Note: the PDK is modified. The flow below ran on ASAP7 with modified .lib files, in which the cells' delays, pin capacitances and power were randomly rescaled. The results are therefore not those of the original ASAP7. The other PDK files (.lef, .gds, wire RC) are unchanged.

[src/rtl/sprite_renderer_if.sv]
// sprite_renderer_if
//   Bundles the game-logic / scan-position inputs and the per-pixel draw
//   results of sprite_renderer.
//   master : drives sprite records and the scan position, reads draw results
//   slave  : sprite_renderer itself
//   Signals:
//     sprites_i          N_SPRITES packed records {x_pos, y_pos, right, bottom}
//     frame_start_i      1-cycle pulse in vertical blank
//     pixel_valid_i      display enable qualifying x_i / y_i
//     x_i, y_i           current scan position
//     pixel_valid_o      pixel_valid_i delayed by the pipeline
//     layer_o            0 bg, 1 border, 2 separator, 3 sprite
//     sprite_hit_o       mask of sprites covering the pixel
//     sprite_id_o        lowest index set in sprite_hit_o
//     collision_o        sprites that overlapped during the previous frame
//     collision_valid_o  1-cycle pulse when collision_o is refreshed
interface sprite_renderer_if #(
   parameter int unsigned N_SPRITES = 3,
   parameter int unsigned X_POS_W   = 10,
   parameter int unsigned Y_POS_W   = 10
);
   localparam int unsigned SPRITE_W = 2 * X_POS_W + 2 * Y_POS_W;
   localparam int unsigned ID_W     = (N_SPRITES > 1) ? $clog2(N_SPRITES) : 1;

   logic [N_SPRITES-1:0][SPRITE_W-1:0] sprites_i;
   logic                               frame_start_i;
   logic                               pixel_valid_i;
   logic [X_POS_W-1:0]                 x_i;
   logic [Y_POS_W-1:0]                 y_i;

   logic                               pixel_valid_o;
   logic [1:0]                         layer_o;
   logic [N_SPRITES-1:0]               sprite_hit_o;
   logic [ID_W-1:0]                    sprite_id_o;
   logic [N_SPRITES-1:0]               collision_o;
   logic                               collision_valid_o;

   modport master (
      output sprites_i, frame_start_i, pixel_valid_i, x_i, y_i,
      input  pixel_valid_o, layer_o, sprite_hit_o, sprite_id_o,
             collision_o, collision_valid_o
   );

   modport slave (
      input  sprites_i, frame_start_i, pixel_valid_i, x_i, y_i,
      output pixel_valid_o, layer_o, sprite_hit_o, sprite_id_o,
             collision_o, collision_valid_o
   );
endinterface

[src/rtl/sprite_renderer.sv]
// sprite_renderer
//   Reader side of the sprite position bus. Snapshots sprite records once per
//   frame, classifies every displayed pixel as background / border / centre
//   separator / sprite, reports which sprites cover the pixel and which
//   sprites overlapped each other during the previous frame.
//   Two-stage pipeline, one pixel per clock, no stall:
//     S1 registers the per-sprite x/y range compares, border, separator, valid
//     S2 resolves priority and registers all outputs
//   Ports:
//     clk_i  pixel clock
//     rst_i  asynchronous reset, active high
//     bus    sprite_renderer_if.slave (scan inputs, sprite records, results)
module sprite_renderer #(
   parameter int unsigned N_SPRITES            = 3,
   parameter int unsigned X_POS_W              = 10,
   parameter int unsigned Y_POS_W              = 10,
   parameter int unsigned SCREEN_H_RES         = 640,
   parameter int unsigned SCREEN_V_RES         = 480,
   parameter int unsigned SCREEN_BORDER        = 10,
   parameter int unsigned SEPARATOR_WIDTH      = 6,
   parameter int unsigned SEPARATOR_DOT_HEIGHT = 18
) (
   input  logic             clk_i,
   input  logic             rst_i,
   sprite_renderer_if.slave bus
);

   localparam int unsigned SPRITE_W = 2 * X_POS_W + 2 * Y_POS_W;
   localparam int unsigned ID_W     = (N_SPRITES > 1) ? $clog2(N_SPRITES) : 1;
   localparam int unsigned CNT_W    = (SEPARATOR_DOT_HEIGHT > 1) ? $clog2(SEPARATOR_DOT_HEIGHT) : 1;

   // Field positions inside a record {x_pos, y_pos, right, bottom}
   localparam int unsigned B_LSB = 0;
   localparam int unsigned R_LSB = Y_POS_W;
   localparam int unsigned Y_LSB = Y_POS_W + X_POS_W;
   localparam int unsigned X_LSB = 2 * Y_POS_W + X_POS_W;

   localparam logic [X_POS_W-1:0] SEP_LO     = X_POS_W'(SCREEN_H_RES / 2 - SEPARATOR_WIDTH / 2);
   localparam logic [X_POS_W-1:0] SEP_HI     = X_POS_W'(SCREEN_H_RES / 2 + SEPARATOR_WIDTH / 2);
   localparam logic [Y_POS_W-1:0] BORDER_TOP = Y_POS_W'(SCREEN_BORDER);
   localparam logic [Y_POS_W-1:0] BORDER_BOT = Y_POS_W'(SCREEN_V_RES - SCREEN_BORDER);
   localparam logic [CNT_W-1:0]   CNT_LAST   = CNT_W'(SEPARATOR_DOT_HEIGHT - 1);

   typedef enum logic {
      DASH_OFF = 1'b0,
      DASH_ON  = 1'b1
   } dash_state_t;

   typedef enum logic [1:0] {
      LAYER_BG     = 2'd0,
      LAYER_BORDER = 2'd1,
      LAYER_SEP    = 2'd2,
      LAYER_SPRITE = 2'd3
   } layer_t;

   // Frame snapshot of the sprite records
   logic [N_SPRITES-1:0][SPRITE_W-1:0] shadow_q, shadow_d;

   // Dash generator
   dash_state_t          dash_q, dash_d;
   logic [CNT_W-1:0]     line_cnt_q, line_cnt_d;
   logic                 pv_prev_q, pv_prev_d;

   // Stage 1
   logic                 s1_valid_q, s1_valid_d;
   logic [N_SPRITES-1:0] s1_x_in_q, s1_x_in_d;
   logic [N_SPRITES-1:0] s1_y_in_q, s1_y_in_d;
   logic                 s1_border_q, s1_border_d;
   logic                 s1_sep_q, s1_sep_d;

   // Stage 2 (outputs)
   logic                 pv_o_q, pv_o_d;
   layer_t               layer_q, layer_d;
   logic [N_SPRITES-1:0] hit_q, hit_d;
   logic [ID_W-1:0]      id_q, id_d;
   logic                 id_found;

   // Collision tracking
   logic [N_SPRITES-1:0] acc_q, acc_d;
   logic [N_SPRITES-1:0] coll_q, coll_d;
   logic                 coll_valid_q, coll_valid_d;
   logic                 armed_q, armed_d;
   logic [N_SPRITES-1:0] coll_contrib;

   // Snapshot: a pixel coinciding with frame_start_i still sees the old shadow
   // because S1 compares against shadow_q.
   always_comb begin
      shadow_d = shadow_q;
      if (bus.frame_start_i) begin
         shadow_d = bus.sprites_i;
      end
   end

   // Dash generator: counts line ends (falling edge of pixel_valid_i);
   // frame_start_i takes precedence over a coincident line end.
   always_comb begin
      dash_d     = dash_q;
      line_cnt_d = line_cnt_q;
      pv_prev_d  = bus.pixel_valid_i;
      if (bus.frame_start_i) begin
         dash_d     = DASH_ON;
         line_cnt_d = '0;
      end else if (pv_prev_q && !bus.pixel_valid_i) begin
         if (line_cnt_q == CNT_LAST) begin
            line_cnt_d = '0;
            dash_d     = (dash_q == DASH_ON) ? DASH_OFF : DASH_ON;
         end else begin
            line_cnt_d = line_cnt_q + CNT_W'(1);
         end
      end
   end

   // Stage 1: half-open range compares; right <= x_pos (or bottom <= y_pos)
   // can never satisfy both bounds, so empty records never hit.
   always_comb begin
      s1_valid_d = bus.pixel_valid_i;
      s1_x_in_d  = '0;
      s1_y_in_d  = '0;
      for (int unsigned i = 0; i < N_SPRITES; i++) begin
         s1_x_in_d[i] = (bus.x_i >= shadow_q[i][X_LSB +: X_POS_W]) &&
                        (bus.x_i <  shadow_q[i][R_LSB +: X_POS_W]);
         s1_y_in_d[i] = (bus.y_i >= shadow_q[i][Y_LSB +: Y_POS_W]) &&
                        (bus.y_i <  shadow_q[i][B_LSB +: Y_POS_W]);
      end
      s1_border_d = (bus.y_i < BORDER_TOP) || (bus.y_i >= BORDER_BOT);
      s1_sep_d    = (dash_q == DASH_ON) && (bus.x_i >= SEP_LO) && (bus.x_i < SEP_HI);
   end

   // Stage 2: priority resolution; everything is zero for non-displayed pixels
   always_comb begin
      pv_o_d   = s1_valid_q;
      hit_d    = s1_valid_q ? (s1_x_in_q & s1_y_in_q) : '0;
      id_d     = '0;
      id_found = 1'b0;
      for (int unsigned i = 0; i < N_SPRITES; i++) begin
         if (hit_d[i] && !id_found) begin
            id_d     = ID_W'(i);
            id_found = 1'b1;
         end
      end
      layer_d = LAYER_BG;
      if (s1_valid_q) begin
         if (hit_d != '0) begin
            layer_d = LAYER_SPRITE;
         end else if (s1_sep_q) begin
            layer_d = LAYER_SEP;
         end else if (s1_border_q) begin
            layer_d = LAYER_BORDER;
         end
      end
   end

   // Collision: x & (x-1) is non-zero exactly when two or more bits are set.
   // The first frame_start_i after reset only arms the reporting, so a frame
   // cut short by reset never produces a pulse.
   always_comb begin
      coll_contrib = ((hit_d & (hit_d - N_SPRITES'(1))) != '0) ? hit_d : '0;
      acc_d        = acc_q | coll_contrib;
      coll_d       = coll_q;
      coll_valid_d = 1'b0;
      armed_d      = armed_q;
      if (bus.frame_start_i) begin
         acc_d   = '0;
         armed_d = 1'b1;
         if (armed_q) begin
            coll_d       = acc_q | coll_contrib;
            coll_valid_d = 1'b1;
         end
      end
   end

   always_ff @(posedge clk_i or posedge rst_i) begin
      if (rst_i) begin
         shadow_q     <= '0;
         dash_q       <= DASH_OFF;
         line_cnt_q   <= '0;
         pv_prev_q    <= 1'b0;
         s1_valid_q   <= 1'b0;
         s1_x_in_q    <= '0;
         s1_y_in_q    <= '0;
         s1_border_q  <= 1'b0;
         s1_sep_q     <= 1'b0;
         pv_o_q       <= 1'b0;
         layer_q      <= LAYER_BG;
         hit_q        <= '0;
         id_q         <= '0;
         acc_q        <= '0;
         coll_q       <= '0;
         coll_valid_q <= 1'b0;
         armed_q      <= 1'b0;
      end else begin
         shadow_q     <= shadow_d;
         dash_q       <= dash_d;
         line_cnt_q   <= line_cnt_d;
         pv_prev_q    <= pv_prev_d;
         s1_valid_q   <= s1_valid_d;
         s1_x_in_q    <= s1_x_in_d;
         s1_y_in_q    <= s1_y_in_d;
         s1_border_q  <= s1_border_d;
         s1_sep_q     <= s1_sep_d;
         pv_o_q       <= pv_o_d;
         layer_q      <= layer_d;
         hit_q        <= hit_d;
         id_q         <= id_d;
         acc_q        <= acc_d;
         coll_q       <= coll_d;
         coll_valid_q <= coll_valid_d;
         armed_q      <= armed_d;
      end
   end

   assign bus.pixel_valid_o     = pv_o_q;
   assign bus.layer_o           = layer_q;
   assign bus.sprite_hit_o      = hit_q;
   assign bus.sprite_id_o       = id_q;
   assign bus.collision_o       = coll_q;
   assign bus.collision_valid_o = coll_valid_q;

endmodule

[src/flat_wrapper.sv]
// flat-port wrapper written by rule: the top's interface ports become plain ports
module sprite_renderer_flat 
#(
   parameter int unsigned N_SPRITES            = 3,
   parameter int unsigned X_POS_W              = 10,
   parameter int unsigned Y_POS_W              = 10,
   parameter int unsigned SCREEN_H_RES         = 640,
   parameter int unsigned SCREEN_V_RES         = 480,
   parameter int unsigned SCREEN_BORDER        = 10,
   parameter int unsigned SEPARATOR_WIDTH      = 6,
   parameter int unsigned SEPARATOR_DOT_HEIGHT = 18
)
  (clk_i, rst_i, bus_sprites_i, bus_frame_start_i, bus_pixel_valid_i, bus_x_i, bus_y_i, bus_pixel_valid_o, bus_layer_o, bus_sprite_hit_o, bus_sprite_id_o, bus_collision_o, bus_collision_valid_o);
  sprite_renderer_if #(.N_SPRITES(N_SPRITES), .X_POS_W(X_POS_W), .Y_POS_W(Y_POS_W)) bus_i ();
  input  logic clk_i;
  input  logic rst_i;
  input wire logic [$bits(bus_i.sprites_i)-1:0] bus_sprites_i;
  input wire logic [$bits(bus_i.frame_start_i)-1:0] bus_frame_start_i;
  input wire logic [$bits(bus_i.pixel_valid_i)-1:0] bus_pixel_valid_i;
  input wire logic [$bits(bus_i.x_i)-1:0] bus_x_i;
  input wire logic [$bits(bus_i.y_i)-1:0] bus_y_i;
  output wire logic [$bits(bus_i.pixel_valid_o)-1:0] bus_pixel_valid_o;
  output wire logic [$bits(bus_i.layer_o)-1:0] bus_layer_o;
  output wire logic [$bits(bus_i.sprite_hit_o)-1:0] bus_sprite_hit_o;
  output wire logic [$bits(bus_i.sprite_id_o)-1:0] bus_sprite_id_o;
  output wire logic [$bits(bus_i.collision_o)-1:0] bus_collision_o;
  output wire logic [$bits(bus_i.collision_valid_o)-1:0] bus_collision_valid_o;
  assign bus_i.sprites_i = bus_sprites_i;
  assign bus_i.frame_start_i = bus_frame_start_i;
  assign bus_i.pixel_valid_i = bus_pixel_valid_i;
  assign bus_i.x_i = bus_x_i;
  assign bus_i.y_i = bus_y_i;
  assign bus_pixel_valid_o = bus_i.pixel_valid_o;
  assign bus_layer_o = bus_i.layer_o;
  assign bus_sprite_hit_o = bus_i.sprite_hit_o;
  assign bus_sprite_id_o = bus_i.sprite_id_o;
  assign bus_collision_o = bus_i.collision_o;
  assign bus_collision_valid_o = bus_i.collision_valid_o;
  sprite_renderer #(.N_SPRITES(N_SPRITES), .X_POS_W(X_POS_W), .Y_POS_W(Y_POS_W), .SCREEN_H_RES(SCREEN_H_RES), .SCREEN_V_RES(SCREEN_V_RES), .SCREEN_BORDER(SCREEN_BORDER), .SEPARATOR_WIDTH(SEPARATOR_WIDTH), .SEPARATOR_DOT_HEIGHT(SEPARATOR_DOT_HEIGHT)) u_core (.clk_i(clk_i), .rst_i(rst_i), .bus(bus_i));
endmodule
[config.mk]
export PLATFORM = asap7
export DESIGN_NAME = sprite_renderer_flat
export DESIGN_NICKNAME = d
export VERILOG_FILES = /design/src/rtl/sprite_renderer_if.sv /design/src/rtl/sprite_renderer.sv /design/src/flat_wrapper.sv
export SDC_FILE = /design/constraint.sdc
export NUM_CORES = 1
export LEC_CHECK = 0
export BUFFER_PORTS_ARGS = -buffer_cell BUFx2_ASAP7_75t_R
export CAP_MARGIN = 10
export CORE_AREA = 2 2 16.5 16.7
export CORNER = WC
export DETAILED_ROUTE_END_ITERATION = 8
export DIE_AREA = 0 0 18.5 18.7
export PLACE_DENSITY = 0.8
export SYNTH_ARGS = -nofsm -noshare
export SYNTH_HDL_FRONTEND = slang
export SYNTH_SLANG_ARGS = --single-unit
export WC_NLDM_LIB_FILES = /design/modified/asap7sc7p5t_AO_RVT_SS_nldm_211120.lib /design/modified/asap7sc7p5t_INVBUF_RVT_SS_nldm_220122.lib /design/modified/asap7sc7p5t_OA_RVT_SS_nldm_211120.lib /design/modified/asap7sc7p5t_SIMPLE_RVT_SS_nldm_211120.lib /design/modified/asap7sc7p5t_SEQ_RVT_SS_nldm_220123.lib
[constraint.sdc]
# times in ps, capacitances in fF
create_clock -name clk_i -period 1069 [get_ports clk_i]
set_input_delay 213.8 -clock clk_i [delete_from_list [all_inputs] [get_ports clk_i]]
set_output_delay 213.8 -clock clk_i [all_outputs]
set_load 1 [all_outputs]
[asap7_excerpts/config.mk]
# From asap7/config.mk (excerpt)
# A value set with ?= is a default, which the design's own settings replace.
export DONT_USE_CELLS          = *x1p*_ASAP7* *xp*_ASAP7*
export DONT_USE_CELLS          += SDF* ICG*
export PLACE_DENSITY ?= 0.60
export MIN_ROUTING_LAYER       ?= M2
export MIN_CLK_ROUTING_LAYER   ?= M4
export MAX_ROUTING_LAYER       ?= M7
[asap7_excerpts/tech.lef]
# From asap7/lef/asap7_tech_1x_201209.lef (excerpt)
LAYER M1
  TYPE ROUTING ;
  DIRECTION VERTICAL ;
  PITCH 0.036 ;
  WIDTH 0.018 ;
END M1
LAYER M2
  TYPE ROUTING ;
  DIRECTION HORIZONTAL ;
  WIDTH 0.018 ;
  PITCH 0.045 0.036 ;
END M2
LAYER M3
  TYPE ROUTING ;
  DIRECTION VERTICAL ;
  PITCH 0.036 ;
  WIDTH 0.018 ;
END M3
LAYER M4
  TYPE ROUTING ;
  DIRECTION HORIZONTAL ;
  PITCH 0.048 ;
  WIDTH 0.024 ;
END M4
LAYER M5
  TYPE ROUTING ;
  DIRECTION VERTICAL ;
  PITCH 0.048 ;
  WIDTH 0.024 ;
END M5
LAYER M6
  TYPE ROUTING ;
  DIRECTION HORIZONTAL ;
  PITCH 0.064 ;
  WIDTH 0.032 ;
END M6
LAYER M7
  TYPE ROUTING ;
  DIRECTION VERTICAL ;
  PITCH 0.064 ;
  WIDTH 0.032 ;
  TYPE ROUTING ;
  DIRECTION VERTICAL ;
END M7
# From asap7/lef/asap7sc7p5t_28_R_1x_220121a.lef (excerpt)
SITE asap7sc7p5t
  CLASS CORE ;
  SIZE 0.054 BY 0.270 ;
END asap7sc7p5t
[asap7_excerpts/setRC.tcl]
# From asap7/setRC.tcl (excerpt)
# Resistance in kohm and capacitance in fF, per um of wire. Final timing uses extracted values instead.
set_layer_rc -layer M2 -resistance 4.62311E-02 -capacitance 1.84542E-01
set_layer_rc -layer M3 -resistance 3.63251E-02 -capacitance 1.53955E-01
set_layer_rc -layer M4 -resistance 2.03083E-02 -capacitance 1.89434E-01
set_layer_rc -layer M5 -resistance 1.93005E-02 -capacitance 1.71593E-01
set_layer_rc -layer M6 -resistance 1.18619E-02 -capacitance 1.76146E-01
set_layer_rc -layer M7 -resistance 1.25311E-02 -capacitance 1.47030E-01
set_wire_rc -signal -resistance 3.23151E-02 -capacitance 1.73323E-01
set_wire_rc -clock -resistance 5.13971E-02 -capacitance 1.44549E-01
[asap7_excerpts/modified/cells.lib]
/* modified .lib: these are not the original PDK's values */
/* An excerpt, not the whole library; the values are the modified ones that the flow read. Cells:
   for some kinds of gate, the type with the most instances after synthesis (run 1). It also covers
   part of the worst setup path after synthesis (run 1). Delay tables are given for some arcs of
   that path, cut to the rows and columns near its slews and loads. Of an arc's conditions, only
   those that set its delay on the path are kept. The other tables are samples, cut to their first
   index points. Units and nominal conditions, the same in each file, are given once. Everything
   else is left out. */
/* /design/modified/asap7sc7p5t_AO_RVT_SS_nldm_211120.lib (modified) */
library (asap7sc7p5t_AO_RVT_SS_nldm_211120) {
  delay_model : table_lookup;
  capacitive_load_unit (1,ff);
  leakage_power_unit : "1pW";
  time_unit : "1ps";
  voltage_unit : "1V";
  input_threshold_pct_fall : 50;
  input_threshold_pct_rise : 50;
  nom_voltage : 0.63;
  output_threshold_pct_fall : 50;
  output_threshold_pct_rise : 50;
  slew_lower_threshold_pct_fall : 10;
  slew_lower_threshold_pct_rise : 10;
  slew_upper_threshold_pct_fall : 90;
  slew_upper_threshold_pct_rise : 90;
  lu_table_template (delay_template_7x7_x1) {
    variable_1 : input_net_transition;
    variable_2 : total_output_net_capacitance;
  }
  cell (AO22x1_ASAP7_75t_R) {
    area : 0.13122;
    leakage_power () {
      value : 2929.63;
    }
    pin (Y) {
      direction : output;
      function : "(A1 * A2) + (B1 * B2)";
      timing () {
        related_pin : "A1";
        timing_sense : positive_unate;
        timing_type : combinational;
        cell_rise (delay_template_7x7_x1) {
          index_1 ("5, 10");
          index_2 ("0.72, 1.44, 2.88");
          values ( \
            "19.3197, 22.9181, 29.2603", \
            "20.1795, 23.7775, 30.118" \
          );
        }
      }
    }
    pin (A1) {
      direction : input;
      capacitance : 0.371734;
    }
    pin (A2) {
      direction : input;
      capacitance : 0.407327;
    }
    pin (B1) {
      direction : input;
      capacitance : 0.395697;
    }
    pin (B2) {
      direction : input;
      capacitance : 0.423058;
    }
  }
}
/* /design/modified/asap7sc7p5t_INVBUF_RVT_SS_nldm_220122.lib (modified) */
library (asap7sc7p5t_INVBUF_RVT_SS_nldm_211120) {
  lu_table_template (delay_template_7x7_x1) {
    variable_1 : input_net_transition;
    variable_2 : total_output_net_capacitance;
  }
  cell (BUFx2_ASAP7_75t_R) {
    area : 0.0729;
    leakage_power () {
      value : 1810.46;
    }
    pin (Y) {
      direction : output;
      function : "A";
    }
    pin (A) {
      direction : input;
      capacitance : 0.4052;
    }
  }
  cell (BUFx6f_ASAP7_75t_R) {
    area : 0.1458;
    pin (Y) {
      direction : output;
      function : "A";
      timing () {
        related_pin : "A";
        timing_sense : positive_unate;
        timing_type : combinational;
        cell_fall (delay_template_7x7_x1) {
          index_1 ("5, 10");
          index_2 ("2.88, 5.76");
          values ( \
            "12.4204, 14.2128", \
            "13.4223, 15.1808" \
          );
        }
      }
    }
    pin (A) {
      direction : input;
      capacitance : 0.895392;
    }
  }
  cell (INVx1_ASAP7_75t_R) {
    area : 0.04374;
    leakage_power () {
      value : 678.872;
    }
    pin (Y) {
      direction : output;
      function : "!A";
      timing () {
        related_pin : "A";
        timing_sense : negative_unate;
        timing_type : combinational;
        cell_rise (delay_template_7x7_x1) {
          index_1 ("5, 10, 20");
          index_2 ("0.72, 1.44, 2.88");
          values ( \
            "9.33987, 13.7459, 22.446", \
            "11.0032, 15.4396, 24.1496", \
            "14.2974, 18.8271, 27.5567" \
          );
        }
      }
    }
    pin (A) {
      direction : input;
      capacitance : 0.526677;
    }
  }
}
/* /design/modified/asap7sc7p5t_OA_RVT_SS_nldm_211120.lib (modified) */
library (asap7sc7p5t_OA_RVT_SS_nldm_211120) {
  lu_table_template (delay_template_7x7_x1) {
    variable_1 : input_net_transition;
    variable_2 : total_output_net_capacitance;
  }
  power_lut_template (power_template_7x7_x1) {
    variable_1 : input_transition_time;
    variable_2 : total_output_net_capacitance;
  }
  cell (OA211x2_ASAP7_75t_R) {
    area : 0.11664;
    pin (Y) {
      direction : output;
      function : "(A1 * B * C) + (A2 * B * C)";
      timing () {
        related_pin : "C";
        timing_sense : positive_unate;
        timing_type : combinational;
        when : "(A1 * A2 * B)";
        cell_fall (delay_template_7x7_x1) {
          index_1 ("10, 20, 40");
          index_2 ("1.44, 2.88, 5.76");
          values ( \
            "44.9425, 49.905, 57.6895", \
            "47.6021, 52.5728, 60.319", \
            "53.4661, 58.409, 66.1909" \
          );
        }
      }
    }
    pin (A1) {
      direction : input;
      capacitance : 0.515871;
    }
    pin (A2) {
      direction : input;
      capacitance : 0.548799;
    }
    pin (B) {
      direction : input;
      capacitance : 0.416034;
    }
    pin (C) {
      direction : input;
      capacitance : 0.427678;
    }
  }
  cell (OA21x2_ASAP7_75t_R) {
    area : 0.10206;
    leakage_power () {
      value : 4192.74;
    }
    pin (Y) {
      direction : output;
      function : "(A1 * B) + (A2 * B)";
      timing () {
        related_pin : "A2";
        timing_sense : positive_unate;
        timing_type : combinational;
        cell_fall (delay_template_7x7_x1) {
          index_1 ("10, 20, 40");
          index_2 ("1.44, 2.88");
          values ( \
            "29.6341, 33.8165", \
            "31.7953, 35.9817", \
            "36.6949, 40.8602" \
          );
        }
      }
      internal_power () {
        related_pin : "B";
        when : "(!A1 * A2)";
        rise_power (power_template_7x7_x1) {
          index_1 ("5, 10");
          index_2 ("1.44, 2.88, 5.76");
          values ( \
            "0.140407, 0.146575, 0.152322", \
            "0.138443, 0.144393, 0.150239" \
          );
        }
      }
    }
    pin (A1) {
      direction : input;
      capacitance : 0.584826;
    }
    pin (A2) {
      direction : input;
      capacitance : 0.618933;
    }
    pin (B) {
      direction : input;
      capacitance : 0.606033;
    }
  }
}
/* /design/modified/asap7sc7p5t_SIMPLE_RVT_SS_nldm_211120.lib (modified) */
library (asap7sc7p5t_SIMPLE_RVT_SS_nldm_211120) {
  lu_table_template (delay_template_7x7_x1) {
    variable_1 : input_net_transition;
    variable_2 : total_output_net_capacitance;
  }
  power_lut_template (power_template_7x7_x1) {
    variable_1 : input_transition_time;
    variable_2 : total_output_net_capacitance;
  }
  cell (AND2x2_ASAP7_75t_R) {
    area : 0.08748;
    leakage_power () {
      value : 3974.89;
    }
    pin (Y) {
      direction : output;
      function : "(A * B)";
      timing () {
        related_pin : "A";
        timing_sense : positive_unate;
        timing_type : combinational;
        cell_rise (delay_template_7x7_x1) {
          index_1 ("5, 10");
          index_2 ("1.44, 2.88, 5.76");
          values ( \
            "17.5656, 21.0877, 27.2912", \
            "18.4508, 21.9711, 28.1789" \
          );
        }
      }
    }
    pin (A) {
      direction : input;
      capacitance : 0.402746;
    }
    pin (B) {
      direction : input;
      capacitance : 0.441349;
    }
  }
  cell (MAJx2_ASAP7_75t_R) {
    area : 0.13122;
    leakage_power () {
      value : 3982.16;
    }
    pin (Y) {
      direction : output;
      function : "(A * B) + (A * C) + (B * C)";
      timing () {
        related_pin : "A";
        timing_sense : positive_unate;
        timing_type : combinational;
        cell_rise (delay_template_7x7_x1) {
          index_1 ("5, 10");
          index_2 ("1.44, 2.88");
          values ( \
            "27.5877, 32.7116", \
            "28.9148, 34.0244" \
          );
        }
      }
    }
    pin (A) {
      direction : input;
      capacitance : 0.561439;
    }
    pin (B) {
      direction : input;
      capacitance : 1.05669;
    }
    pin (C) {
      direction : input;
      capacitance : 0.891447;
    }
  }
  cell (NAND2x1_ASAP7_75t_R) {
    area : 0.08748;
    leakage_power () {
      value : 1805.22;
    }
    pin (Y) {
      direction : output;
      function : "(!A) + (!B)";
      timing () {
        related_pin : "A";
        timing_sense : negative_unate;
        timing_type : combinational;
        cell_rise (delay_template_7x7_x1) {
          index_1 ("5, 10");
          index_2 ("0.72, 1.44");
          values ( \
            "12.3789, 16.3041", \
            "13.7386, 17.6975" \
          );
        }
      }
      internal_power () {
        related_pin : "B";
        rise_power (power_template_7x7_x1) {
          index_1 ("5, 10, 20");
          index_2 ("0.72, 1.44");
          values ( \
            "0.181156, 0.186822", \
            "0.173716, 0.180811", \
            "0.167938, 0.171765" \
          );
        }
      }
    }
    pin (A) {
      direction : input;
      capacitance : 0.804662;
    }
    pin (B) {
      direction : input;
      capacitance : 0.804266;
    }
  }
  cell (NOR2x1_ASAP7_75t_R) {
    area : 0.08748;
    leakage_power () {
      value : 2556.28;
    }
    pin (Y) {
      direction : output;
      function : "(!A * !B)";
      timing () {
        related_pin : "A";
        timing_sense : negative_unate;
        timing_type : combinational;
        cell_rise (delay_template_7x7_x1) {
          index_1 ("5, 10");
          index_2 ("0.72, 1.44, 2.88");
          values ( \
            "13.2475, 17.6651, 26.4038", \
            "14.798, 19.2483, 28.023" \
          );
        }
      }
    }
    pin (A) {
      direction : input;
      capacitance : 0.855587;
    }
    pin (B) {
      direction : input;
      capacitance : 0.869645;
    }
  }
  cell (OR2x2_ASAP7_75t_R) {
    area : 0.08748;
    leakage_power () {
      value : 3337.25;
    }
    pin (Y) {
      direction : output;
      function : "(A) + (B)";
      timing () {
        related_pin : "A";
        timing_sense : positive_unate;
        timing_type : combinational;
        cell_rise (delay_template_7x7_x1) {
          index_1 ("5, 10");
          index_2 ("1.44, 2.88, 5.76");
          values ( \
            "14.5776, 17.5428, 22.9096", \
            "15.6299, 18.5923, 23.976" \
          );
        }
      }
    }
    pin (A) {
      direction : input;
      capacitance : 0.397349;
    }
    pin (B) {
      direction : input;
      capacitance : 0.40893;
    }
  }
  cell (TIEHIx1_ASAP7_75t_R) {
    area : 0.04374;
    leakage_power () {
      value : 1.38808;
    }
    pin (H) {
      direction : output;
      function : "1";
    }
  }
  cell (XOR2x1_ASAP7_75t_R) {
    area : 0.17496;
    pin (Y) {
      direction : output;
      function : "(A * !B) + (!A * B)";
      timing () {
        related_pin : "B";
        timing_sense : positive_unate;
        timing_type : combinational;
        when : "!A";
        cell_fall (delay_template_7x7_x1) {
          index_1 ("5, 10");
          index_2 ("0.72, 1.44");
          values ( \
            "26.8862, 29.3352", \
            "27.8215, 30.1792" \
          );
        }
      }
    }
    pin (A) {
      direction : input;
      capacitance : 1.44981;
    }
    pin (B) {
      direction : input;
      capacitance : 1.45773;
    }
  }
  cell (XOR2x2_ASAP7_75t_R) {
    area : 0.16038;
    leakage_power () {
      value : 4410.65;
    }
    pin (Y) {
      direction : output;
      function : "(A * !B) + (!A * B)";
    }
    pin (A) {
      direction : input;
      capacitance : 0.872673;
    }
    pin (B) {
      direction : input;
      capacitance : 0.928191;
    }
  }
}
/* /design/modified/asap7sc7p5t_SEQ_RVT_SS_nldm_220123.lib (modified) */
library (asap7sc7p5t_SEQ_RVT_SS_nldm_220123) {
  lu_table_template (delay_template_7x7) {
    variable_1 : input_net_transition;
    variable_2 : total_output_net_capacitance;
  }
  power_lut_template (passive_power_template_7x1) {
    variable_1 : input_transition_time;
  }
  cell (DFFASRHQNx1_ASAP7_75t_R) {
    area : 0.37908;
    leakage_power () {
      value : 4605.05;
    }
    pin (QN) {
      direction : output;
      function : "IQN";
      timing () {
        related_pin : "CLK";
        timing_sense : non_unate;
        timing_type : rising_edge;
        cell_rise (delay_template_7x7) {
          index_1 ("5, 10");
          index_2 ("0.72, 1.44");
          values ( \
            "41.4761, 45.948", \
            "42.4892, 46.9692" \
          );
        }
      }
    }
    pin (CLK) {
      direction : input;
      capacitance : 0.460021;
      internal_power () {
        when : "(!D * !RESETN * !SETN * !QN)";
        rise_power (passive_power_template_7x1) {
          index_1 ("5, 10, 20");
          values ( \
            "0.137974, 0.136952, 0.135334" \
          );
        }
      }
    }
    pin (D) {
      direction : input;
      capacitance : 0.55948;
    }
    pin (RESETN) {
      direction : input;
      capacitance : 0.746267;
    }
    pin (SETN) {
      direction : input;
      capacitance : 1.08799;
    }
    ff (IQN,IQNN) {
      clear : "!SETN";
      clocked_on : "CLK";
      next_state : "!D";
      preset : "!RESETN";
    }
  }
}
(results with the modified .lib)
# Use of the excerpt's cells after synthesis (run 1)
synth_cell_usage:
  columns: ["cell_type", "count", "area_um2"]
  rows:
  - ["DFFASRHQNx1", 151, 57.241]
  - ["OA21x2", 137, 13.982]
  - ["NAND2x1", 130, 11.372]
  - ["BUFx2", 56, 4.082]
  - ["INVx1", 29, 1.268]
  - ["OA211x2", 28, 3.266]
  - ["AND2x2", 23, 2.012]
  - ["AO22x1", 20, 2.624]
  - ["XOR2x2", 19, 3.047]
  - ["MAJx2", 17, 2.231]
  - ["OR2x2", 14, 1.225]
  - ["NOR2x1", 10, 0.875]
  - ["XOR2x1", 2, 0.350]
  - ["BUFx6f", 2, 0.292]
  - ["TIEHIx1", 1, 0.044]
  - ["types not in the excerpt (22)", 127, 16.184]
  - ["total", 766, 120.095]

# Cell delays on the worst setup path before layout (run 1)
# Ideal clock, no wire load.
synth_path_start:
  kind: "input port to flip-flop"
  input_arrival_ps: 213.8
synth_path_arcs:
  columns: ["cell_type", "pins", "edge_in_out", "input_slew_ps", "load_fF", "cell_delay_ps"]
  rows:
  - ["BUFx6f", "A -> Y", "fall -> fall", 0.0, 4.49, 12.4]
  - ["XOR2x1", "B -> Y", "fall -> fall", 7.9, 0.42, 26.4]
  - ["OA211x2", "C -> Y", "fall -> fall", 12.9, 0.96, 44.1]
  - ["OA211x2", "C -> Y", "fall -> fall", 17.4, 0.62, 44.1]
  - ["OA21x2", "A2 -> Y", "fall -> fall", 16.0, 0.62, 28.5]
  - ["OA21x2", "A2 -> Y", "fall -> fall", 10.9, 0.55, 27.3]
synth_path_end:
  arrival_time_ps: 396.6
  required_ps: 1062.9
  path_slack_ps: 666.3

(results with the modified .lib)
==> summary.md, run 1 <==
| Metric | Value |
|---|---|
| RSZ-0062 raised after global routing | `false` |
| Actual slew at the worst max-slew pin | `229 ps` |
| Commonest non-fill, non-tap cell in the layout | `BUFx2` |
| Leading area contributor after synthesis | `DFFASRHQNx1` |
| Largest net degree at the start of global routing | `103` |
| DRT M2 WL | `919 µm` |
| Worst min-delay path class | `reg -> reg` |
| Total power | `0.310 mW` |
| Most frequent cells in the layout | `BUFx2, DFFASRHQNx1, TIEHIx1, OA21x2, NAND2x1` |
| Cells after synthesis | `766` |
| Post-CTS sizing | `0` |
| Vias | `8273` |
| First-pass GRT wire length | `4.02 mm` |
| M3 WL post-DR | `1.15 mm` |
| Flops & latches, synth | `151` |
| Synth unique cells | `37` |
| Vias per cell | `7.18` |
| Maximum fanout along the worst path | `102` |
| Fin nets | `1178` |
| GR Util All Layers | `0.0891` |
| Mapped cell area | `120 µm²` |
| Internal power | `0.212 mW` |
| Sequential power share | `0.289` |
| Fin Hold WS | `41.1 ps` |
| Logic pwr share | `0.214` |
| Max VDD drop | `1140 µV` |
| Chip Height | `18.7 µm` |
| CP Class | `in -> reg` |
| P per Cell Area | `2140 nW/µm²` |
| Postcts setup bufs | `0` |
| Total gr overflow | `0` |
| CTS Buf Count | `17` |
| CORE AREA | `206 µm²` |
| Clock-pin slew on the worst setup and hold paths | `12 ps` |
| Die ar. | `346 µm²` |
| Initial DRT Pass Iterations | `4` |
| Vias in the first global route | `7729` |
| DRC | `0` |
| H-tree depth | `4` |
| Routed WL per cell | `2.20 µm` |
| Sw Ratio | `0.309` |
| Mapped Avg Cell Area | `0.157 µm²` |
| Worst EP arrival | `524 ps` |
| Clock network fraction of total power | `0.497` |
| Clock root buffer | `BUFx4` |
| Initial Utilization | `0.582` |
| CTS Buffer Depth | `2` |
| Final Setup Violations | `0` |
| Synth async-reset ratio | `1.00` |
| Nature of the critical path endpoint | `register` |
| Period Utilization, post-route | `0.459` |
| CTS tree | `built` |
| Hpwl dp | `1.88 mm` |
| Overall routed net length | `2.53 mm` |
| WP data required | `1102 ps` |
| Max-slew violation count | `0` |
| Seq/Total Area, Yosys | `0.477` |
| I/O Pins | `156` |
| Hold-fix buffers, CTS | `0` |
| Die X | `18.5 µm` |
| Max_cap viols | `0` |
| Slew Limit Headroom | `0.285` |
| Achievable frequency | `2040 MHz` |
| Final Hold Fails | `0` |
| Fraction of layout cells with a size suffix above 1 | `0.449` |
| P_sw | `0.0957 mW` |
| Leak Pwr | `1760 nW` |
| Antenna-violating nets left | `0` |
| Antenna cells | `0` |
| Clock Sinks | `151` |
| Initial drt markers | `244` |
| Row cnt | `53` |
| Yosys warning count | `1` |
| Clock Latency Late Sink | `58 ps` |
| Skew final | `5.08 ps` |
| Area share of the largest cell type after synthesis | `0.477` |
| Port Buffer Count | `155` |
| Crit start category | `primary input` |
| Ys flop type | `DFFASRHQNx1` |
| Setup_tns | `0 ps` |
| GPL Wtd Cong | `0.573` |
| Final critical-path required period | `490 ps` |
| Syn-to-layout area delta | `20.4%` |
| Routed wl M4 | `312 µm` |
| Synth area leaders | `DFFASRHQNx1, OA21x2, NAND2x1` |
| Outcome | `complete, no violations` |
registers in the layout (all words and copies together), names as in the netlist, 2 cells and up:
name	cells
u_core.shadow_q	120
u_core.line_cnt_q	5
u_core.acc_q	3
u_core.bus.collision_o	3
u_core.bus.sprite_hit_o	3
u_core.s1_x_in_q	3
u_core.s1_y_in_q	3
u_core.bus.layer_o	2
u_core.bus.sprite_id_o	2
through the flow:
step,cells,worst slack (ps),util,instance area [µm²]
after floorplan,916,154,-,127
after global routing,1153,569,0.701,145
after global placement,1121,555,0.664,137
final,1153,579,0.701,145
after detailed placement,1121,550,0.664,137
after CTS,1153,602,0.701,145
critical path, cell delays in order:
cell and delay, ps:
BUFx2 26, INVx6 82, BUFx3 87, OA21x2 52
area by class of cell:
class,instances,area [µm²]
Inverter,30,1.43
Fill cell,1073,61.7
Clock buffer,24,5.96
Multi-Input combinational cell,524,56.9
Sequential cell,151,57.2
Tap cell,106,3.09
Clock inverter,8,1.72
Timing Repair Buffer,159,11.6
Tie cell,151,6.60
path summary, 6_finish.rpt:
| kind | startpoint | to | slack [ps] | cells after the start |
|---|---|---|---|---|
| max in group asynchronous | rst_i | u_core.s1_x_in_q[1] | 713 | 3 |
| hold reg to reg | u_core.s1_sep_q | u_core.bus.layer_o[1] | 41 | 1 |
| setup / recovery | bus_frame_start_i | u_core.shadow_q[18] | 579 | 4 |
| hold / removal | u_core.s1_sep_q | u_core.bus.layer_o[1] | 41 | 1 |
| min in group asynchronous | rst_i | u_core.shadow_q[10] | 216 | 2 |
| setup reg to reg | u_core.pv_prev_q | u_core.line_cnt_q[4] | 817 | 5 |
synthesized netlist by cell type (10+ instances only):
| cell | count |
|---|---|
| AND2x2 | 23 |
| AO21x1 | 20 |
| AO22x1 | 20 |
| AOI21x1 | 10 |
| BUFx2 | 56 |
| DFFASRHQNx1 | 151 |
| INVx1 | 29 |
| MAJx2 | 17 |
| NAND2x1 | 130 |
| NOR2x1 | 10 |
| OA211x2 | 28 |
| OA21x2 | 137 |
| OA222x2 | 11 |
| OA22x2 | 18 |
| OR2x2 | 14 |
| OR3x1 | 11 |
| XOR2x2 | 19 |
cell families after synthesis:
group                    Yosys count  share of synthesized area
XOR/XNOR                          24                     0.0323
AND/OR/NAND/NOR                  211                      0.158
buffers and inverters             90                     0.0492
AO/OA/AOI/OAI                    272                      0.265
adder cells (fa/ha/maj)           17                     0.0186
other                              1                   0.000364
flip-flops                       151                      0.477
layer usage:
metal  global-route usage  up-vias  part of all wire
M3                  0.166      546              0.45
M4                 0.0365      114              0.12
M5                 0.0353        2             0.059
M6                      0        0                 0
M1                      -     3080                 -
M2                  0.202     4531              0.36
M7                      0        -                 0
power by group through the flow:
stage	clock (mW)	sequential [mW]	combinational (mW)
global route	0.159	0.0904	0.0697
detailed placement	0	0.0903	0.0659
finish	0.154	0.0895	0.0663
CTS	0.155	0.0895	0.0662
floorplan	0	0.0889	0.0554
global placement	0	0.0901	0.0650
(Power assumes the default switching activity.)
==> inputs of run 2 (changes only) <==
- CORE_AREA: 2 2 16.5 16.7 -> 2 2 17.3 17.5
- DIE_AREA: 0 0 18.5 18.7 -> 0 0 19.3 19.5
- PLACE_DENSITY: 0.8 -> 0.76
- clock period: 1069 -> 450 ps (I/O delays scaled with it)
(results with the modified .lib)
==> summary.md, run 2 (synthesis gave the netlist of run 1 again) <==
| Metric | Value |
|---|---|
| Leak Pwr | `1750 nW (-0.53%)` |
| Initial DRT Pass Iterations | `4 (unchanged)` |
| Total gr overflow | `0 (unchanged)` |
| Period Utilization, post-route | `0.570` |
| Syn-to-layout area delta | `20.3%` |
| Crit start category | `primary input` |
| Clock network fraction of total power | `0.469 (-0.028)` |
| # fillers | `1258 (+17%)` |
| Hpwl dp | `1.90 mm (+0.93%)` |
| Largest net degree at the start of global routing | `81 (-21%)` |
| DRC | `0 (unchanged)` |
| Port Buffer Count | `155 (unchanged)` |
| Actual slew at the worst max-slew pin | `213 ps (-15.9 ps)` |
| I/O Pins | `156 (unchanged)` |
| Worst EP arrival | `304 ps (-220 ps)` |
| Vias | `8347 (+0.89%)` |
| Initial Utilization | `0.522 (-0.0605)` |
| Row cnt | `56 (+5.7%)` |
| Slew Limit Headroom | `0.334 (+0.0496)` |
| Chip Height | `19.5 µm (+4.3%)` |
| CTS Buf Count | `17 (unchanged)` |
| Utilization after layout | `0.627 (-0.0735)` |
| Overall routed net length | `2.50 mm (-1.3%)` |
| CORE AREA | `230 µm² (+12%)` |
| FF/Latch Area | `57.2 µm² (unchanged)` |
| Hold-critical path endpoint | `u_core.pv_prev_q` |
| Max reg flops | `120 (unchanged)` |
| Setup_tns | `0 ps (unchanged)` |
| Hold-fix buffers, CTS | `0 (unchanged)` |
| Vias per cell | `7.19 (+0.20%)` |
| RSZ-0062 raised after global routing | `false` |
| Final critical-path required period | `257 ps` |
| Footprint of the multi-input gates | `56.9 µm² (unchanged)` |
| RR Startpoint | `u_core.pv_prev_q` |
| Die ar. | `376 µm² (+8.8%)` |
| Clock-pin slew on the worst setup and hold paths | `13 ps (about the same)` |
| Achievable frequency | `3900 MHz` |
| Worst path cell trace | `BUFx2, XOR2x1, OA211x2, OA211x2, OA21x2, OA21x2` |
| Maximum fanout along the worst path | `16 (-84%)` |
| Clock root buffer | `BUFx4` |
| Vias in the first global route | `7660 (-0.89%)` |
| Delay-heaviest family, CP | `compound AO/OA/AOI/OAI gates` |
| Fin nets | `1181 (+0.25%)` |
| WP data required | `498 ps (-605 ps)` |
| R2r endpoint | `u_core.line_cnt_q[4]` |
| Hold Path Stages | `1 (unchanged)` |
| Internal power | `0.464 mW (+120%)` |
| Logic pwr share | `0.224 (+0.010)` |
| First-pass GRT wire length | `3.91 mm (-2.7%)` |
| Postcts setup bufs | `0 (unchanged)` |
| Antenna-violating nets left | `0 (unchanged)` |
| Register name with the most flops | `u_core.shadow_q` |
| Final Hold Fails | `0 (unchanged)` |
| Crit path max-delay cell type | `OA211x2` |
| Commonest non-fill, non-tap cell in the layout | `BUFx2` |
| Max VDD drop | `2080 µV (+82%)` |
| Sequential power share | `0.307 (+0.018)` |
| Max_cap viols | `0 (unchanged)` |
| CTS Buffer Depth | `2 (unchanged)` |
| Bufs and invs on worst path | `1 (-2)` |
| Outcome | `complete, no violations` |
| CTS tree | `built` |
| Routed WL per cell | `2.15 µm (-2.0%)` |
| Skew final | `5.81 ps (+0.733 ps)` |
| Most frequent cells in the layout | `BUFx2, DFFASRHQNx1, TIEHIx1, OA21x2, NAND2x1` |
| Fraction of layout cells with a size suffix above 1 | `0.450 (+0.00105)` |
| GPL Wtd Cong | `0.550 (-4.0%)` |
| Worst min-delay path class | `in -> reg` |
| R2R Setup Slk | `200 ps (-617 ps)` |
| Final Setup Violations | `0 (unchanged)` |
| Antenna cells | `0 (unchanged)` |
| P per Cell Area | `4800 nW/µm² (+120%)` |
| GR Util All Layers | `0.0797 (-0.00933)` |
| CP Class | `in -> reg` |
| Initial drt markers | `231 (-5.3%)` |
| Post-CTS sizing | `0 (unchanged)` |
| H-tree depth | `4 (unchanged)` |
| Worst hold start | `bus_pixel_valid_i` |
| Biggest regs | `u_core.shadow_q x120, u_core.line_cnt_q x5` |
| Clock Latency Late Sink | `60 ps (+2 ps)` |
| Sw Ratio | `0.328 (+0.0184)` |
| Cell depth of the worst flop-to-flop path | `5 (unchanged)` |
| Nature of the critical path endpoint | `register` |
| Die X | `19.3 µm (+4.3%)` |
| Max incr delay on CP | `46 ps (-41 ps)` |
| P_sw | `0.227 mW (+140%)` |
| Clock Sinks | `151 (unchanged)` |
| Max-slew violation count | `0 (unchanged)` |
[run 2: power by group through the flow]
stage / Sequential [mW] / Clock [mW] / Combinational (mW)
floorplan: 0.210 / 0 / 0.130
global placement: 0.214 / 0 / 0.153
detailed placement: 0.215 / 0 / 0.155
CTS: 0.213 / 0.329 / 0.155
global route: 0.215 / 0.338 / 0.164
finish: 0.213 / 0.325 / 0.155
[run 2: metrics by stage]
stage	instance area, µm²	hold WS (ps)	std cells	power, mW	setup WS (ps)
2_1_floorplan	127	41.5	916	0.340	16.3
3_3_place_gp	138	43.5	1130	0.368	145
3_5_place_dp	138	44.4	1130	0.369	143
4_1_cts	144	37.0	1161	0.697	197
5_1_grt	144	33.1	1161	0.717	192
6_report	144	35.1	1161	0.693	193
[run 2: cell type report]
cell class,instances,area share
Clock buffer,21,0.0338
Multi-Input combinational cell,524,0.394
Clock inverter,10,0.0134
Timing Repair Buffer,162,0.0841
Inverter,30,0.0101
Tie cell,151,0.0457
Sequential cell,151,0.396
Tap cell,112,0.0226
[run 2: worst max-delay path by stage]
stage | startpoint | end | depth (start not counted)
floorplan | rst_i | u_core.acc_q[0] | 1
global placement | bus_y_i[6] | u_core.s1_y_in_q[1] | 6
detailed placement | bus_y_i[6] | u_core.s1_y_in_q[1] | 6
global route | u_core.pv_prev_q | u_core.line_cnt_q[4] | 5
CTS | bus_y_i[6] | u_core.s1_y_in_q[1] | 6
finish | bus_y_i[6] | u_core.s1_y_in_q[1] | 6
[run 2: routing by layer]
metal  up-vias  wire length, µm  global-route usage
M3         516             1080               0.137
M4         125              264              0.0307
M6           0                0                   0
M5           0              207              0.0439
M1        3086                -                   -
M2        4620              941               0.186
M7           -                0                   0
==> inputs of run 3 (changes only) <==
- clock period: 450 -> 220 ps (I/O delays scaled with it)
(results with the modified .lib)
==> summary.md, run 3 (synthesis gave the netlist of run 1 again) <==
| Metric | Value |
|---|---|
| Outcome | `finished, violations left` |
| Failing checks | `negative setup slack` |
| H-tree depth | `4 (unchanged)` |
| CTS Buffer Depth | `2 (unchanged)` |
| Hpwl dp | `2.08 mm (+9.5%)` |
| Chip Height | `19.5 µm (unchanged)` |
| GR Util All Layers | `0.0832 (+0.00349)` |
| Crit path max-delay cell type | `DFFASRHQNx1` |
| Final worst slack | `-17.4 ps (-211 ps)` |
| Commonest non-fill, non-tap cell in the layout | `BUFx2` |
| Clock-pin slew on the worst setup and hold paths | `13 ps (about the same)` |
| Achievable frequency | `4210 MHz` |
| Vias per cell | `6.96 (-3.2%)` |
| Largest net degree at the start of global routing | `42 (-48%)` |
| Clock Latency Late Sink | `57 ps (-3 ps)` |
| Row cnt | `56 (unchanged)` |
| CP Class | `reg -> reg` |
| Final critical-path required period | `237 ps` |
| First-pass GRT wire length | `4.07 mm (+3.9%)` |
| Fraction of layout cells with a size suffix above 1 | `0.495 (+0.0452)` |
| WP data required | `268 ps (-229 ps)` |
| Max VDD drop | `4400 µV (+110%)` |
| Worst setup path end | `u_core.s1_y_in_q[1]` |
| RSZ-0062 raised after global routing | `true` |
| Max-slew violation count | `0 (unchanged)` |
| CTS tree | `built` |
| CP Launch Point | `u_core.shadow_q[66]` |
| Actual slew at the worst max-slew pin | `81.1 ps (-132 ps)` |
| Die ar. | `376 µm² (unchanged)` |
| Max_cap viols | `0 (unchanged)` |
| Period Utilization, post-route | `1.08` |
| Vias | `8736 (+4.7%)` |
| Routed WL per cell | `2.09 µm (-2.7%)` |
| Worst min-delay path class | `in -> reg` |
| Syn-to-layout area delta | `27.2%` |
| I/O Pins | `156 (unchanged)` |
| Max incr delay on CP | `55 ps (+9 ps)` |
| R2R Setup Slk | `-17 ps (-217 ps)` |
| Port Buffer Count | `155 (unchanged)` |
| CTS Buf Count | `17 (unchanged)` |
| Nature of the critical path endpoint | `register` |
| Worst path cell trace | `XOR2x1, OA211x2, OA211x2, OA21x2, OA21x2` |
| Setup_tns | `-41.5 ps (-41.5 ps)` |
| Cell depth of the worst flop-to-flop path | `5 (unchanged)` |
| CORE AREA | `230 µm² (unchanged)` |
| Initial DRT Pass Iterations | `4 (unchanged)` |
| Utilization after layout | `0.663 (+0.0361)` |
| Slew Limit Headroom | `0.747 (+0.412)` |
| Final Setup Violations | `4 (+4)` |
| Fin nets | `1275 (+8.0%)` |
| Initial Utilization | `0.522 (unchanged)` |
| Vias in the first global route | `7956 (+3.9%)` |
| Total power | `1.46 mW (+110%)` |
| R2r endpoint | `u_core.s1_y_in_q[1]` |
| RR Startpoint | `u_core.shadow_q[66]` |
| Most frequent cells in the layout | `BUFx2, DFFASRHQNx1, TIEHIx1, OA21x2, NAND2x1` |
| Post-CTS sizing | `0 (unchanged)` |
| Register name with the most flops | `u_core.shadow_q` |
| DRC | `0 (unchanged)` |
| Clock root buffer | `BUFx4` |
| P per Cell Area | `9530 nW/µm² (+99%)` |
| Antenna-violating nets left | `0 (unchanged)` |
| DP Area | `146 µm² (+6.3%)` |
| Antenna cells | `0 (unchanged)` |
| Biggest regs | `u_core.shadow_q x120, u_core.line_cnt_q x5` |
| Final Hold Fails | `0 (unchanged)` |
| Skew final | `4.80 ps (-1.01 ps)` |
| Initial drt markers | `256 (+11%)` |
| Crit start category | `register` |
| Max reg flops | `120 (unchanged)` |
| Post-Layout Inst Area | `153 µm² (+5.8%)` |
| Hold-fix buffers, CTS | `0 (unchanged)` |
| Clock Sinks | `151 (unchanged)` |
| GPL Wtd Cong | `0.558 (+1.3%)` |
| Overall routed net length | `2.63 mm (+5.2%)` |
| Leak Pwr | `1910 nW (+8.8%)` |
| Maximum fanout along the worst path | `2 (-14)` |
| Worst EP arrival | `286 ps (-18 ps)` |
| Die X | `19.3 µm (unchanged)` |
| Total gr overflow | `0 (unchanged)` |
## run 3: cell count changes in the layout (fill, tap and decap cells not counted), sizes merged
cell and delta:
BUF +96, CKINVDC -3, INV +1
## run 3: worst min path at each step
| stage | startpoint | endpoint | depth (start not counted) | slack [ps] |
|---|---|---|---|---|
| floorplan | bus_pixel_valid_i | u_core.pv_prev_q | 0 | 34 |
| global placement | u_core.armed_q | u_core.armed_q | 1 | 44 |
| detailed placement | u_core.acc_q[1] | u_core.acc_q[1] | 1 | 44 |
| CTS | bus_pixel_valid_i | u_core.pv_prev_q | 2 | 3 |
| global route | bus_pixel_valid_i | u_core.pv_prev_q | 2 | 2 |
| finish | bus_pixel_valid_i | u_core.pv_prev_q | 2 | 5 |
## run 3: report_power, final
part	total [mW]	internal (mW)	switching [mW]
sequential	0.426	0.380	0.0451
combinational	0.368	0.207	0.159
clock	0.661	0.405	0.256
## run 3: critical path: cells and delay by family (launching register included)
family	cells	cell delay, ps
XOR/XNOR	1	32
flip-flops	1	55
AO/OA/AOI/OAI	4	143
## run 3: repair_timing
item | in CTS | in global routing
pin swaps | 0 | 3
setup endpoints to repair | 4 | 5
setup buffers | 1 | 3
## run 3: stage by stage
stage	hold WS, ps	setup WS, ps	std cells
after floorplan	33.6	-13.3	916
after global placement	43.6	-16.6	1220
after detailed placement	44.0	-17.6	1220
after CTS	3.26	-16.0	1252
after global routing	1.66	-19.9	1255
final	4.96	-17.4	1255
## run 3: layout make-up
type | count | area, µm²
fillers | 1205 | 77.5
repair buffers | 256 | 21.1
flip-flops and latches | 151 | 57.2
tie cells | 151 | 6.60
well taps | 112 | 3.27
inverters | 30 | 1.46
multi-input cells | 524 | 56.9
clock inverters | 8 | 1.04
clock buffers | 23 | 5.12
## run 3: routing by layer
layer / vias to the layer above / routed length [µm] / track usage
M7: - / 0 / 0
M6: 0 / 0 / 0
M5: 0 / 225 / 0.0478
M4: 123 / 301 / 0.0274
M3: 556 / 1130 / 0.144
M2: 4785 / 975 / 0.196
M1: 3272 / - / -
